**config.mk**
```make
export PLATFORM = ihp-sg13g2
export DESIGN_NAME = rr_onehot_arbiter
export DESIGN_NICKNAME = d
export VERILOG_FILES = /design/src/rtl/rr_onehot_arbiter.sv
export SDC_FILE = /design/constraint.sdc
export NUM_CORES = 1
export LEC_CHECK = 0
export ABC_AREA = 1
export BUFFER_PORTS_ARGS = -buffer_cell sg13g2_buf_2
export CORE_AREA = 22 22 85 88
export DETAILED_ROUTE_END_ITERATION = 8
export DIE_AREA = 0 0 107 110
export GPL_TIMING_DRIVEN = 0
export PLACE_DENSITY_LB_ADDON = 0.25
export SYNTH_ARGS = -nofsm -noshare
export SYNTH_HDL_FRONTEND = slang
export SYNTH_SLANG_ARGS = --single-unit
```
**constraint.sdc**
```tcl
create_clock -name clk -period 2.1 [get_ports clk]
set_clock_uncertainty 0.1 [all_clocks]
set_input_delay 0.525 -clock clk [delete_from_list [all_inputs] [get_ports clk]]
set_output_delay 0.525 -clock clk [all_outputs]
set_load 0.02 [all_outputs]
```
**src/rtl/rr_onehot_arbiter.sv**
```systemverilog
// rtl/rr_onehot_arbiter.sv - round-robin arbiter with registered one-hot grant and inter-grant gap
//
// Purpose:
//   Arbitrates N_REQ level-sensitive request lines in round-robin order and
//   drives a registered one-hot grant for a downstream one-hot encoder.
//   A one-cycle gap with gnt=0 is inserted after every release. This means the
//   encoder only ever sees all-zero or exactly one hot bit. The grant never
//   moves directly from one channel to another.
//
// Ports:
//   clk        in   1      rising-edge clock
//   rst        in   1      synchronous reset, active-high, highest priority
//   req        in   N_REQ  level request per channel
//   gnt        out  N_REQ  registered one-hot grant, or all-zero
//   gnt_valid  out  1      high exactly when gnt != 0
//
// Parameters:
//   N_REQ     number of request channels (4, matches the encoder width)
//   MAX_HOLD  max consecutive grant cycles while others wait; 0 = unlimited

module rr_onehot_arbiter #(
  parameter int N_REQ    = 4,
  parameter int MAX_HOLD = 8
) (
  input  logic             clk,
  input  logic             rst,
  input  logic [N_REQ-1:0] req,
  output logic [N_REQ-1:0] gnt,
  output logic             gnt_valid
);

  localparam int IW = $clog2(N_REQ);
  // The hold counter is kept at least one bit wide so MAX_HOLD=0 still elaborates.
  localparam int HW = (MAX_HOLD > 0) ? $clog2(MAX_HOLD + 1) : 1;
  localparam logic [HW-1:0] HOLD_LAST = (MAX_HOLD > 0) ? HW'(MAX_HOLD - 1) : '0;

  typedef enum logic [1:0] {
    S_IDLE  = 2'd0,
    S_GRANT = 2'd1,
    S_GAP   = 2'd2
  } state_e;

  state_e           state_q, state_d;
  logic [IW-1:0]    ptr_q, ptr_d;
  logic [IW-1:0]    cur_q, cur_d;
  logic [HW-1:0]    hold_q, hold_d;
  logic [N_REQ-1:0] gnt_q, gnt_d;

  logic             found;
  logic [IW-1:0]    pick;
  logic             competing;
  logic             release_now;

  function automatic logic [N_REQ-1:0] onehot(input logic [IW-1:0] i);
    logic [N_REQ-1:0] v;
    v    = '0;
    v[i] = 1'b1;
    return v;
  endfunction

  // Round-robin search starting at ptr_q. The loop runs from the farthest offset
  // down to offset 0, so the nearest requester overwrites the others and wins.
  // The index wraps naturally because IW bits cover exactly N_REQ channels.
  always_comb begin
    logic [IW-1:0] idx;
    found = 1'b0;
    pick  = '0;
    idx   = '0;
    for (int k = N_REQ - 1; k >= 0; k--) begin
      idx = ptr_q + IW'(k);
      if (req[idx]) begin
        found = 1'b1;
        pick  = idx;
      end
    end
  end

  assign competing = |(req & ~onehot(cur_q));

  // Forced release fires on the last allowed hold cycle, and only when
  // someone else is waiting. A lone requester keeps its grant forever.
  assign release_now = !req[cur_q] ||
                       ((MAX_HOLD != 0) && (hold_q == HOLD_LAST) && competing);

  always_comb begin
    state_d = state_q;
    ptr_d   = ptr_q;
    cur_d   = cur_q;
    hold_d  = hold_q;
    gnt_d   = gnt_q;

    unique case (state_q)
      S_IDLE: begin
        gnt_d = '0;
        if (found) begin
          gnt_d   = onehot(pick);
          cur_d   = pick;
          hold_d  = '0;
          state_d = S_GRANT;
        end
      end

      S_GRANT: begin
        hold_d = (hold_q == {HW{1'b1}}) ? hold_q : hold_q + HW'(1);
        if (release_now) begin
          gnt_d   = '0;
          ptr_d   = cur_q + IW'(1);
          state_d = S_GAP;
        end
      end

      S_GAP: begin
        // ptr_q already points past the released channel. The released
        // channel is therefore reached last, so it wins only when it is the
        // sole requester.
        gnt_d = '0;
        if (found) begin
          gnt_d   = onehot(pick);
          cur_d   = pick;
          hold_d  = '0;
          state_d = S_GRANT;
        end else begin
          state_d = S_IDLE;
        end
      end

      default: begin
        gnt_d   = '0;
        state_d = S_IDLE;
      end
    endcase
  end

  always_ff @(posedge clk) begin
    if (rst) begin
      state_q <= S_IDLE;
      ptr_q   <= '0;
      cur_q   <= '0;
      hold_q  <= '0;
      gnt_q   <= '0;
    end else begin
      state_q <= state_d;
      ptr_q   <= ptr_d;
      cur_q   <= cur_d;
      hold_q  <= hold_d;
      gnt_q   <= gnt_d;
    end
  end

  assign gnt       = gnt_q;
  assign gnt_valid = |gnt_q;

endmodule

```
==> metrics.md, run 1 <==
| Metric | Value |
|---|---|
| Total CTS buffers | 3 |
| WP data required | approximately 2000 ps |
| Top cells by area, synth | dfrbpq_1 (40%), nand2_1 (13%), a21oi_1 (6.3%) |
| Count of final max-slew check failures | 0 |
| Initial core utilization | 0.4288 |
| Yosys top cell by area | dfrbpq_1 |
| Unrepaired setup endpoints after global routing | no |
| Crit share post-route | 0.7395 |
| Vias in the first global route | 866 |
| Register area share after synthesis | 0.3958 |
| Area share of the largest cell type after synthesis | 0.3958 |
| Total power | 0.7844 mW |
| Post-synthesis cell count | 135 |
| Cts repair resizes | 0 |
| H-tree levels | 1 |
| Post-CTS setup buffer count | 0 |
| Total gr overflow | 0 |
| Ant diodes | 0 |
| CP endpoint kind | register |
| Hold buffer count at CTS | 0 |
| Synth Register Bits | 14 |
| CTS tree | done |
| Wl on Metal2 | roughly 1800 um |
| Dpl cell area | approximately 0.0019 sq mm |
| Metal4 wirelength from detailed routing | 126 um |
| Final setup fails | 0 |
| Layout Nets | 170 |
| Routed wl Metal3 | between 1000 and 1500 um |
| PD cells | about 400 mW/mm^2 |
| Slew margin rel. | 0.8913 |
| Class of the tightest hold or removal check | register to register |
| Setup crit start kind | register |
| Most numerous cell in the Yosys netlist | nand2_1 |
| Routed WL per cell | 18.77 um |
| N_taps | 0 |
| Static leakage | roughly 140 nW |
| RePlAce Congestion | 0.4582 |
| Largest net degree at the start of global routing | 9 |
| Initial antenna violation count | 0 |
| Setup_tns | 0 ps |
| Root Buffer Master | buf_2 |
| Max-fanout violation count | 0 |
| DR pass1 iterations | 4 |
| Critical path class | register to register |
| Peak supply drop | between 4 and 5 mV |
| Hold WS | 216.1 ps |
| CP arrival | roughly 1500 ps |
| Syn_area_per_cell | 12.84 sq um |
| Antenna Violating Nets Remaining | 0 |
| Synthesis-to-layout area growth | 12.57% |
| Minimum clock period | 1553 ps |
| Worst-margin pin slew | 272.6 ps |
| First-pass GRT wire length | a little over 5000 um |
| Via/cell ratio | approximately 5.6 |
| Crit Reg-Reg Startpoint | ptr_q[0] |
| Worst skew pair latency | between 150 and 200 ps |
| Worst-case reg-to-reg path depth | 14 |
| Share of layout cells above drive strength 1 | 0.1728 |
| R2R Setup Slk | about 550 ps |
| Status | completed |
| IO Port Bufs | 9 |
| Die area | 0.01177 sq mm |
| Via count | 908 |
| Post-Synthesis Cell Area | 0.001733 sq mm |
| CORE AREA | 0.004041 sq mm |
| Drc violations | 0 |
| Yosys warns | 1 |
| Hold Violations, Final | 0 |
| Fill cell count | between 200 and 300 |
| I/O Pins | 11 |
| Die Wd | roughly 110 um |
| Top cells by count, synth | nand2_1 (32), inv_1 (15), dfrbpq_1 (14), nor2_1 (14), a21oi_1 (12) |
| Global Route Usage Sum | 0.03855 |
| Final Instance Area | ~0.002 sq mm |
| Clock buffer depth | 2 |
| CP max FO | 8 |
| Clk pin slew, worst setup/hold paths | 70 ps |
| Iteration-0 DRC Markers | 45 |
| Reg2reg end | gnt[0] |
| Netlist cell types | 24 |
| Crit path from | ptr_q[0] |
| CTS Sinks | 14 |
| Max Clk Rate | 643.9 MHz |
| Die Span Y | between 100 and 150 um |
| Critical Path End | gnt[0] |
| Final HPWL DP | 2589 um |
| Top FF cell, synth | dfrbpq_1 |
| FP Rows | 17 |
| Drt total wl | 3040 um |
| Max Cap Violations | 0 |
==> routing by layer <==
metal	GRT usage	up-vias	part of all wire
Metal1	-	481	-
Metal2	0.1083	397	0.59
Metal3	0.05223	30	0.37
Metal4	0	0	0.041
Metal5	0	-	0
==> worst max-delay path: stages, from the launching register on <==
cell	delay, ps
dfrbpq_1	230
buf_16	90
buf_1	230
inv_8	60
nand2_2	30
nand2_1	90
nand2_1	80
nand2_1	60
nand2_1	60
nand2_1	60
nand2_1	50
nand3_1	120
nor2b_1	80
nor2b_1	50
nor2b_1	60
==> where the power goes <==
group	internal, mW	switching [mW]
Combinational	0.104	0.163
Sequential	0.413	0.0247
Clock	0.0288	0.0511
==> per-stage QoR <==
| step | cells | util | worst slack [ps] |
|---|---|---|---|
| floorplan | 148 | - | 798.2 |
| global placement | 157 | 0.4724 | 573.9 |
| detailed placement | 159 | 0.4760 | 517.8 |
| CTS | 162 | 0.4827 | 543.6 |
| global route | 162 | 0.4827 | 390.6 |
| finish | 162 | 0.4827 | 547.1 |
==> registers in the layout, summed over array words and instances, names as in the netlist <==
register	cells
ptr_q	2
hold_q	4
gnt	4
state_q	2
cur_q	2
==> cells in the final DEF, fill, tap and decap left out, drive strengths merged <==
cell	Yosys	layout
dfrbpq	14	14
tiehi	1	14
xnor2	1	1
nor3	1	1
or4	1	1
inv	18	18
nand2b	2	2
a22oi	1	1
nand2	39	39
nor2	17	17
nand3	10	10
nor2b	4	4
a21oi	13	13
xor2	1	1
nor4	1	1
o21ai	9	9
buf	2	16
==> cell families after synthesis <==
family,count (synthesis),share of synthesized area
other,1,0.004189
buffers and inverters,20,0.09634
flip-flops,14,0.3958
AO/OA/AOI/OAI,23,0.1246
AND/OR/NAND/NOR,75,0.3623
XOR/XNOR,2,0.01675
==> cell type report <==
cell class	count	area [sq um]	area share
inverters	18	114.3	0.05860
clock buffers	3	27.22	0.01395
multi-input cells	100	872.7	0.4474
tie cells	14	101.6	0.05209
plain buffers	2	52.62	0.02698
flip-flops and latches	14	685.8	0.3516
repair buffers	11	96.16	0.04930
==> worst min-delay path by stage <==
stage                         start        end  slack [ps]  cells past startpoint
final                     hold_q[1]  hold_q[1]         220                      2
after global routing      hold_q[1]  hold_q[1]         240                      2
after CTS                 hold_q[1]  hold_q[1]         220                      2
after detailed placement  hold_q[1]  hold_q[1]         200                      2
after global placement    hold_q[1]  hold_q[1]         180                      2
after floorplan           hold_q[1]  hold_q[1]         170                      2
Power figures use the tool's default switching activity.
==> inputs of run 2 (changes only) <==
==> constraint.sdc (replaced) <==
create_clock -name clk -period 1.5 [get_ports clk]
set_clock_uncertainty 0.1 [all_clocks]
set_input_delay 0.375 -clock clk [delete_from_list [all_inputs] [get_ports clk]]
set_output_delay 0.375 -clock clk [all_outputs]
set_load 0.02 [all_outputs]
==> run 2 against run 1 <==
Compared with the run above: via count is 0.66% lower; clock-buffer cell count stayed put; design area is 0.84% higher; first-iteration DRC count is 8.9% lower; cell count is 0.62% higher; highest routed layer unchanged.
==> metrics.md, run 2 (synthesis gave the netlist of run 1 again) <==
| Metric | Value |
|---|---|
| RePlAce Congestion | 0.4582 (unchanged) |
| CP max FO | 8 (unchanged) |
| Initial core utilization | 0.4288 (unchanged) |
| Die Span Y | 110 um (unchanged) |
| Drc violations | 0 (unchanged) |
| Die Wd | 107 um (unchanged) |
| Drt total wl | 3098 um (was 3040 um) |
| Unrepaired setup endpoints after global routing | no (unchanged) |
| Die area | 0.01177 sq mm (unchanged) |
| Slew margin rel. | 0.9231 (was 0.8913) |
| R2R Setup Slk | 120 ps (was 550 ps) |
| Vias in the first global route | 866 (unchanged) |
| Routed WL per cell | 19.01 um (was 18.77 um) |
| Final setup fails | 0 (unchanged) |
| Status | completed (unchanged) |
| Synthesis-to-layout area growth | 13.51% (was 12.57%) |
| H-tree levels | 1 (unchanged) |
| Worst skew pair latency | 170 ps (about the same) |
| Total power | 1.109 mW (was 0.7844 mW) |
| CTS Sinks | 14 (unchanged) |
| Total CTS buffers | 3 (unchanged) |
| Most common library cell in the layout ignoring fill and taps | nand2_1 (unchanged) |
| Final Instance Area | 0.001967 sq mm (was 0.001950 sq mm) |
| Max Cap Violations | 0 (unchanged) |
| Hold buffer count at CTS | 0 (unchanged) |
| Clock buffer depth | 2 (unchanged) |
| Via/cell ratio | 5.534 (was 5.605) |
| Critical path class | register to register (unchanged) |
| Share of layout cells above drive strength 1 | 0.1840 (was 0.1728) |
| Crit share post-route | 0.9231 (was 0.7395) |
| Root Buffer Master | buf_2 (unchanged) |
| CORE AREA | 0.004041 sq mm (unchanged) |
| DR pass1 iterations | 4 (unchanged) |
| Max-fanout violation count | 0 (unchanged) |
| Class of the tightest hold or removal check | register to register (unchanged) |
| Layout Nets | 171 (was 170) |
| FP Rows | 17 (unchanged) |
| Worst-case reg-to-reg path depth | 12 (was 14) |
| Setup crit start kind | register (unchanged) |
| Hold_sp | hold_q[1] (unchanged) |
| Depth of the worst hold-timing path | 2 (unchanged) |
| CP endpoint kind | register (unchanged) |
| PD cells | 563.9 mW/mm^2 (was 402.2 mW/mm^2) |
| Dpl cell area | 0.001923 sq mm (unchanged) |
| Peak supply drop | 5.725 mV (was 4.056 mV) |
| Most frequent cells in the layout | nand2_1 (32), inv_1 (15), nor2_1 (14), tiehi (14), dfrbpq_1 (13) (was nand2_1 (32), inv_1 (15), nor2_1 (14), dfrbpq_1 (14), tiehi (14)) |
| Hold endpoint | hold_q[1] (unchanged) |
| CTS tree | done (unchanged) |
| First-pass GRT wire length | 5032 um (unchanged) |
| Max Clk Rate | 722.2 MHz (was 643.9 MHz) |
| Iteration-0 DRC Markers | 41 (was 45) |
| Clk pin slew, worst setup/hold paths | 80 ps (was 70 ps) |
| Crit Reg-Reg Startpoint | ptr_q[0] (unchanged) |
| Largest net degree at the start of global routing | 9 (unchanged) |
| WP data required | 1430 ps (was 2060 ps) |
| Global Route Usage Sum | 0.03855 (unchanged) |
| Initial antenna violation count | 0 (unchanged) |
| Ant diodes | 0 (unchanged) |
| Worst-margin pin slew | 192.9 ps (was 272.6 ps) |
| IO Port Bufs | 9 (unchanged) |
| Antenna Violating Nets Remaining | 0 (unchanged) |
| Via count | 902 (was 908) |
| CP arrival | 1320 ps (was 1510 ps) |
| N_taps | 0 (unchanged) |
| Reg2reg end | hold_q[1] (was gnt[0]) |
| Static leakage | 135.4 nW (was 135.8 nW) |
| Count of final max-slew check failures | 0 (unchanged) |
| Hold Violations, Final | 0 (unchanged) |
| I/O Pins | 11 (unchanged) |
| Total gr overflow | 0 (unchanged) |
| Final HPWL DP | 2589 um (unchanged) |
| Minimum clock period | 1385 ps (was 1553 ps) |
-- run 2: cell count changes in the layout (fill, tap and decap cells not counted) --
| cell | delta |
|---|---|
| dfrbpq_1 | -1 |
| dfrbpq_2 | +1 |
| buf_4 | +1 |
-- run 2: how the worst max path moves through the flow --
stage	from	endpoint	slack, ps
after CTS	ptr_q[0]	hold_q[1]	40
final	ptr_q[0]	hold_q[1]	120
after floorplan	req[2]	hold_q[1]	350
after global placement	req[2]	hold_q[1]	120
after global routing	ptr_q[0]	gnt[0]	6
after detailed placement	ptr_q[0]	gnt[0]	-30
-- run 2: area by class of cell --
cell class	instances	area [sq um]
buffer	2	52.62
clock buffer	3	27.22
fill	258	2074
inverter	18	114.3
multi-input combinational	100	872.7
sequential	14	687.7
tie	14	101.6
timing repair buffer	12	110.7
-- run 2: stage by stage --
step | setup TNS, ps | hold slack, ps | std cells | setup WS (ps) | util
after CTS | 0 | 220.8 | 162 | 39.78 | 0.4832
after detailed placement | -47.59 | 199.2 | 159 | -25.20 | 0.4760
after global placement | 0 | 179.6 | 157 | 123.9 | 0.4724
after global routing | 0 | 239.6 | 163 | 6.064 | 0.4868
final | 0 | 219.0 | 163 | 115.4 | 0.4868
after floorplan | 0 | 166.7 | 148 | 348.2 | -
-- run 2: layer usage --
layer   vias to the layer above  track usage  wire length [um]
Metal1                      480            -                 -
Metal4                        0            0               102
Metal3                       29      0.05223              1121
Metal5                        -            0                 0
Metal2                      393       0.1083              1874
-- run 2: timing repair --
item	4_1_cts	5_1_grt
resized for setup	1	2
setup buffers	0	1
setup endpoints to repair	5	7
pin swaps	0	0
-- run 2: worst max-delay path, stage by stage, from the launching register on --
cell,delay (ps)
dfrbpq_2,220
buf_16,70
buf_4,120
inv_8,40
nand2_1,50
nand2_2,60
nor2_2,90
a21oi_2,110
inv_2,80
nand2_2,80
nand2b_2,50
inv_1,40
nor4_1,130
-- run 2: report_power, final --
part           total (mW)  switching [mW]  internal, mW
Clock               0.113          0.0730        0.0404
Sequential          0.613          0.0348         0.579
Combinational       0.382           0.231         0.151
==> inputs of run 3 (changes only) <==
--- a/config.mk
+++ b/config.mk
@@ -8,10 +8,12 @@
 export ABC_AREA = 1
 export BUFFER_PORTS_ARGS = -buffer_cell sg13g2_buf_2
 export CORE_AREA = 22 22 85 88
+export CTS_BUF_LIST = sg13g2_buf_16
 export DETAILED_ROUTE_END_ITERATION = 8
 export DIE_AREA = 0 0 107 110
 export GPL_TIMING_DRIVEN = 0
 export PLACE_DENSITY_LB_ADDON = 0.25
+export SETUP_SLACK_MARGIN = 0.2
 export SYNTH_ARGS = -nofsm -noshare
 export SYNTH_HDL_FRONTEND = slang
 export SYNTH_SLANG_ARGS = --single-unit
==> constraint.sdc (replaced) <==
create_clock -name clk -period 1.7 [get_ports clk]
set_clock_uncertainty 0.1 [all_clocks]
set_input_delay 0.425 -clock clk [delete_from_list [all_inputs] [get_ports clk]]
set_output_delay 0.425 -clock clk [all_outputs]
set_load 0.02 [all_outputs]
==> run 3 against run 2 <==
Compared with the run above: clock-buffer cell count stayed put; first-iteration DRC count increased by 7.3%; clock power rose to 3.0 times the previous value; wire length increased by 2.9%; global-route usage rose by 0.16 points; worst hold slack lost 15 ps; setup slack better by 190 ps; critical path depth unchanged; sequential power fell by 11%; maximum frequency fell by 0.46%; sequential share of layout area shrank 2.0 points.
==> metrics.md, run 3 (synthesis gave the netlist of run 1 again) <==
| Metric | Value |
|---|---|
| Status | completed (unchanged) |
| Hold WS | 203.7 ps (was 219.0 ps) |
| Root Buffer Master | buf_16 (was buf_2) |
| FP Rows | 17 (unchanged) |
| Most used cell, CP | nand2_2 (unchanged) |
| Drt total wl | 3187 um (was 3098 um) |
| Final HPWL DP | 2589 um (unchanged) |
| Total power | 1.235 mW (was 1.109 mW) |
| Util after Layout | 0.5141 (was 0.4868) |
| WP data required | 1570 ps (was 1430 ps) |
| Metal4 wirelength from detailed routing | 104 um (was 102 um) |
| Worst path max stage delay | 210 ps (was 220 ps) |
| Final setup fails | 0 (unchanged) |
| Worst-case reg-to-reg path depth | 12 (unchanged) |
| H-tree levels | 1 (unchanged) |
| Layout Nets | 171 (unchanged) |
| Total CTS buffers | 3 (unchanged) |
| Critical path class | register to register (unchanged) |
| I/O Pins | 11 (unchanged) |
| Total gr overflow | 0 (unchanged) |
| Worst path bufs/invs | 5 (unchanged) |
| Via/cell ratio | 5.583 (was 5.534) |
| First-pass GRT wire length | 5191 um (was 5032 um) |
| Drc violations | 0 (unchanged) |
| Die area | 0.01177 sq mm (unchanged) |
| Worst-margin pin slew | 202.4 ps (was 192.9 ps) |
| Max Cap Violations | 0 (unchanged) |
| Depth of the worst hold-timing path | 2 (unchanged) |
| Largest net degree at the start of global routing | 9 (unchanged) |
| Via count | 910 (was 902) |
| Dpl cell area | 0.001923 sq mm (unchanged) |
| Class of the tightest hold or removal check | register to register (unchanged) |
| Synthesis-to-layout area growth | 19.90% (was 13.51%) |
| IO Port Bufs | 9 (unchanged) |
| Most frequent cells in the layout | nand2_1 (31), inv_1 (15), nor2_1 (14), dfrbpq_1 (14), tiehi (14) (was nand2_1 (32), inv_1 (15), nor2_1 (14), tiehi (14), dfrbpq_1 (13)) |
| Placed insts | 159 (unchanged) |
| CORE AREA | 0.004041 sq mm (unchanged) |
| Clk pin slew, worst setup/hold paths | 20 ps (was 80 ps) |
| Vias in the first global route | 879 (was 866) |
| Initial core utilization | 0.4288 (unchanged) |
| Hold Violations, Final | 0 (unchanged) |
| Iteration-0 DRC Markers | 44 (was 41) |
| Routed wl Metal3 | 1153 um (was 1121 um) |
| Initial antenna violation count | 0 (unchanged) |
| Fill cell count | 247 (was 258) |
| CP max FO | 8 (unchanged) |
| Static leakage | 132.3 nW (was 135.4 nW) |
| Die Span Y | 110 um (unchanged) |
| CP max stage cell | dfrbpq_1 (was dfrbpq_2) |
| Antenna Violating Nets Remaining | 0 (unchanged) |
| Share of layout cells above drive strength 1 | 0.1840 (unchanged) |
| Hold buffer count at CTS | 0 (unchanged) |
| Max-fanout violation count | 0 (unchanged) |
| CP delay by family, top | simple AND/OR/NAND/NOR gates (unchanged) |
| CTS Sinks | 14 (unchanged) |
| Count of final max-slew check failures | 0 (unchanged) |
| Worst path cell trace | buf_16 > buf_4 > inv_8 > nand2_1 > nand2_2 > nor2_2 > a21oi_2 > inv_2 > nand2_2 > nand2b_2 > inv_1 > nor4_1 (unchanged) |
| Ant diodes | 0 (unchanged) |
| Max Clk Rate | 718.9 MHz (was 722.2 MHz) |
| Routed WL per cell | 19.55 um (was 19.01 um) |
| Crit share post-route | 0.8183 (was 0.9231) |
| Global Route Usage Sum | 0.04017 (was 0.03855) |
| Minimum clock period | 1391 ps (was 1385 ps) |
| Slew margin rel. | 0.9193 (was 0.9231) |
| Worst skew pair latency | 120 ps (was 170 ps) |
| N_taps | 0 (unchanged) |
| Clock buffer depth | 2 (unchanged) |
| Final worst setup slack | 309.0 ps (was 115.4 ps) |
| Final std cells w/o fill | 163 (unchanged) |
| Setup crit start kind | register (unchanged) |
| RePlAce Congestion | 0.4582 (unchanged) |
| Setup_tns | 0 ps (unchanged) |
| DR pass1 iterations | 4 (unchanged) |
| Wl on Metal2 | 1930 um (was 1874 um) |
| Die Wd | 107 um (unchanged) |
| Peak supply drop | 7.266 mV (was 5.725 mV) |
| CTS tree | done (unchanged) |
| Pre-CTS setup slack | 174.8 ps (was -25.20 ps) |
| CP endpoint kind | register (unchanged) |
| Most common library cell in the layout ignoring fill and taps | nand2_1 (unchanged) |
| CP arrival | 1270 ps (was 1320 ps) |
| PD cells | 594.3 mW/mm^2 (was 563.9 mW/mm^2) |
| Unrepaired setup endpoints after global routing | yes (was no) |
| Final Instance Area | 0.002077 sq mm (was 0.001967 sq mm) |
| Critical path depth | 12 (unchanged) |
## run 3: cell count changes in the layout (fill, tap and decap cells not counted)
cell	change
buf_16	+3
buf_2	-3
dfrbpq_1	+1
dfrbpq_2	-1
nand2_1	-1
nand2_2	+1
## run 3: worst reg2reg max path, stage by stage (launching register included)
cell,delay (ps)
dfrbpq_1,210
buf_16,90
buf_4,120
inv_8,40
nand2_1,50
nand2_2,60
nor2_2,90
a21oi_2,110
inv_2,80
nand2_2,80
nand2b_2,50
inv_1,40
nor4_1,130
## run 3: repair_timing
action	4_1_cts	5_1_grt
setup buffers	0	1
gates resized for setup	1	2
setup endpoints to repair	3	5
## run 3: path summary, 6_finish.rpt
path / end / slack, ps / startpoint
worst max register to register: hold_q[1] / 310 / ptr_q[0]
worst min-delay path: hold_q[1] / 200 / hold_q[1]
worst min register to register: hold_q[1] / 200 / hold_q[1]
worst max-delay path: hold_q[1] / 310 / ptr_q[0]
## run 3: layout make-up
type                    instances  area [sq um]  share of cell area
plain buffers                   2         52.62             0.02533
clock buffers                   3         136.1             0.06550
inverters                      18         114.3             0.05502
multi-input cells             100         876.4              0.4218
flip-flops and latches         14         685.8              0.3301
tie cells                      14         101.6             0.04891
repair buffers                 12         110.7             0.05327
## run 3: per-layer routing
metal	up-vias	GRT usage	part of all wire
Metal4	0	0	0.033
Metal3	22	0.05382	0.36
Metal2	405	0.1136	0.61
Metal5	-	0	0
Metal1	483	-	-
## run 3: power breakdown
| group | switching (mW) | internal [mW] |
|---|---|---|
| logic | 0.209 | 0.135 |
| registers | 0.0313 | 0.517 |
| clock network | 0.0858 | 0.257 |
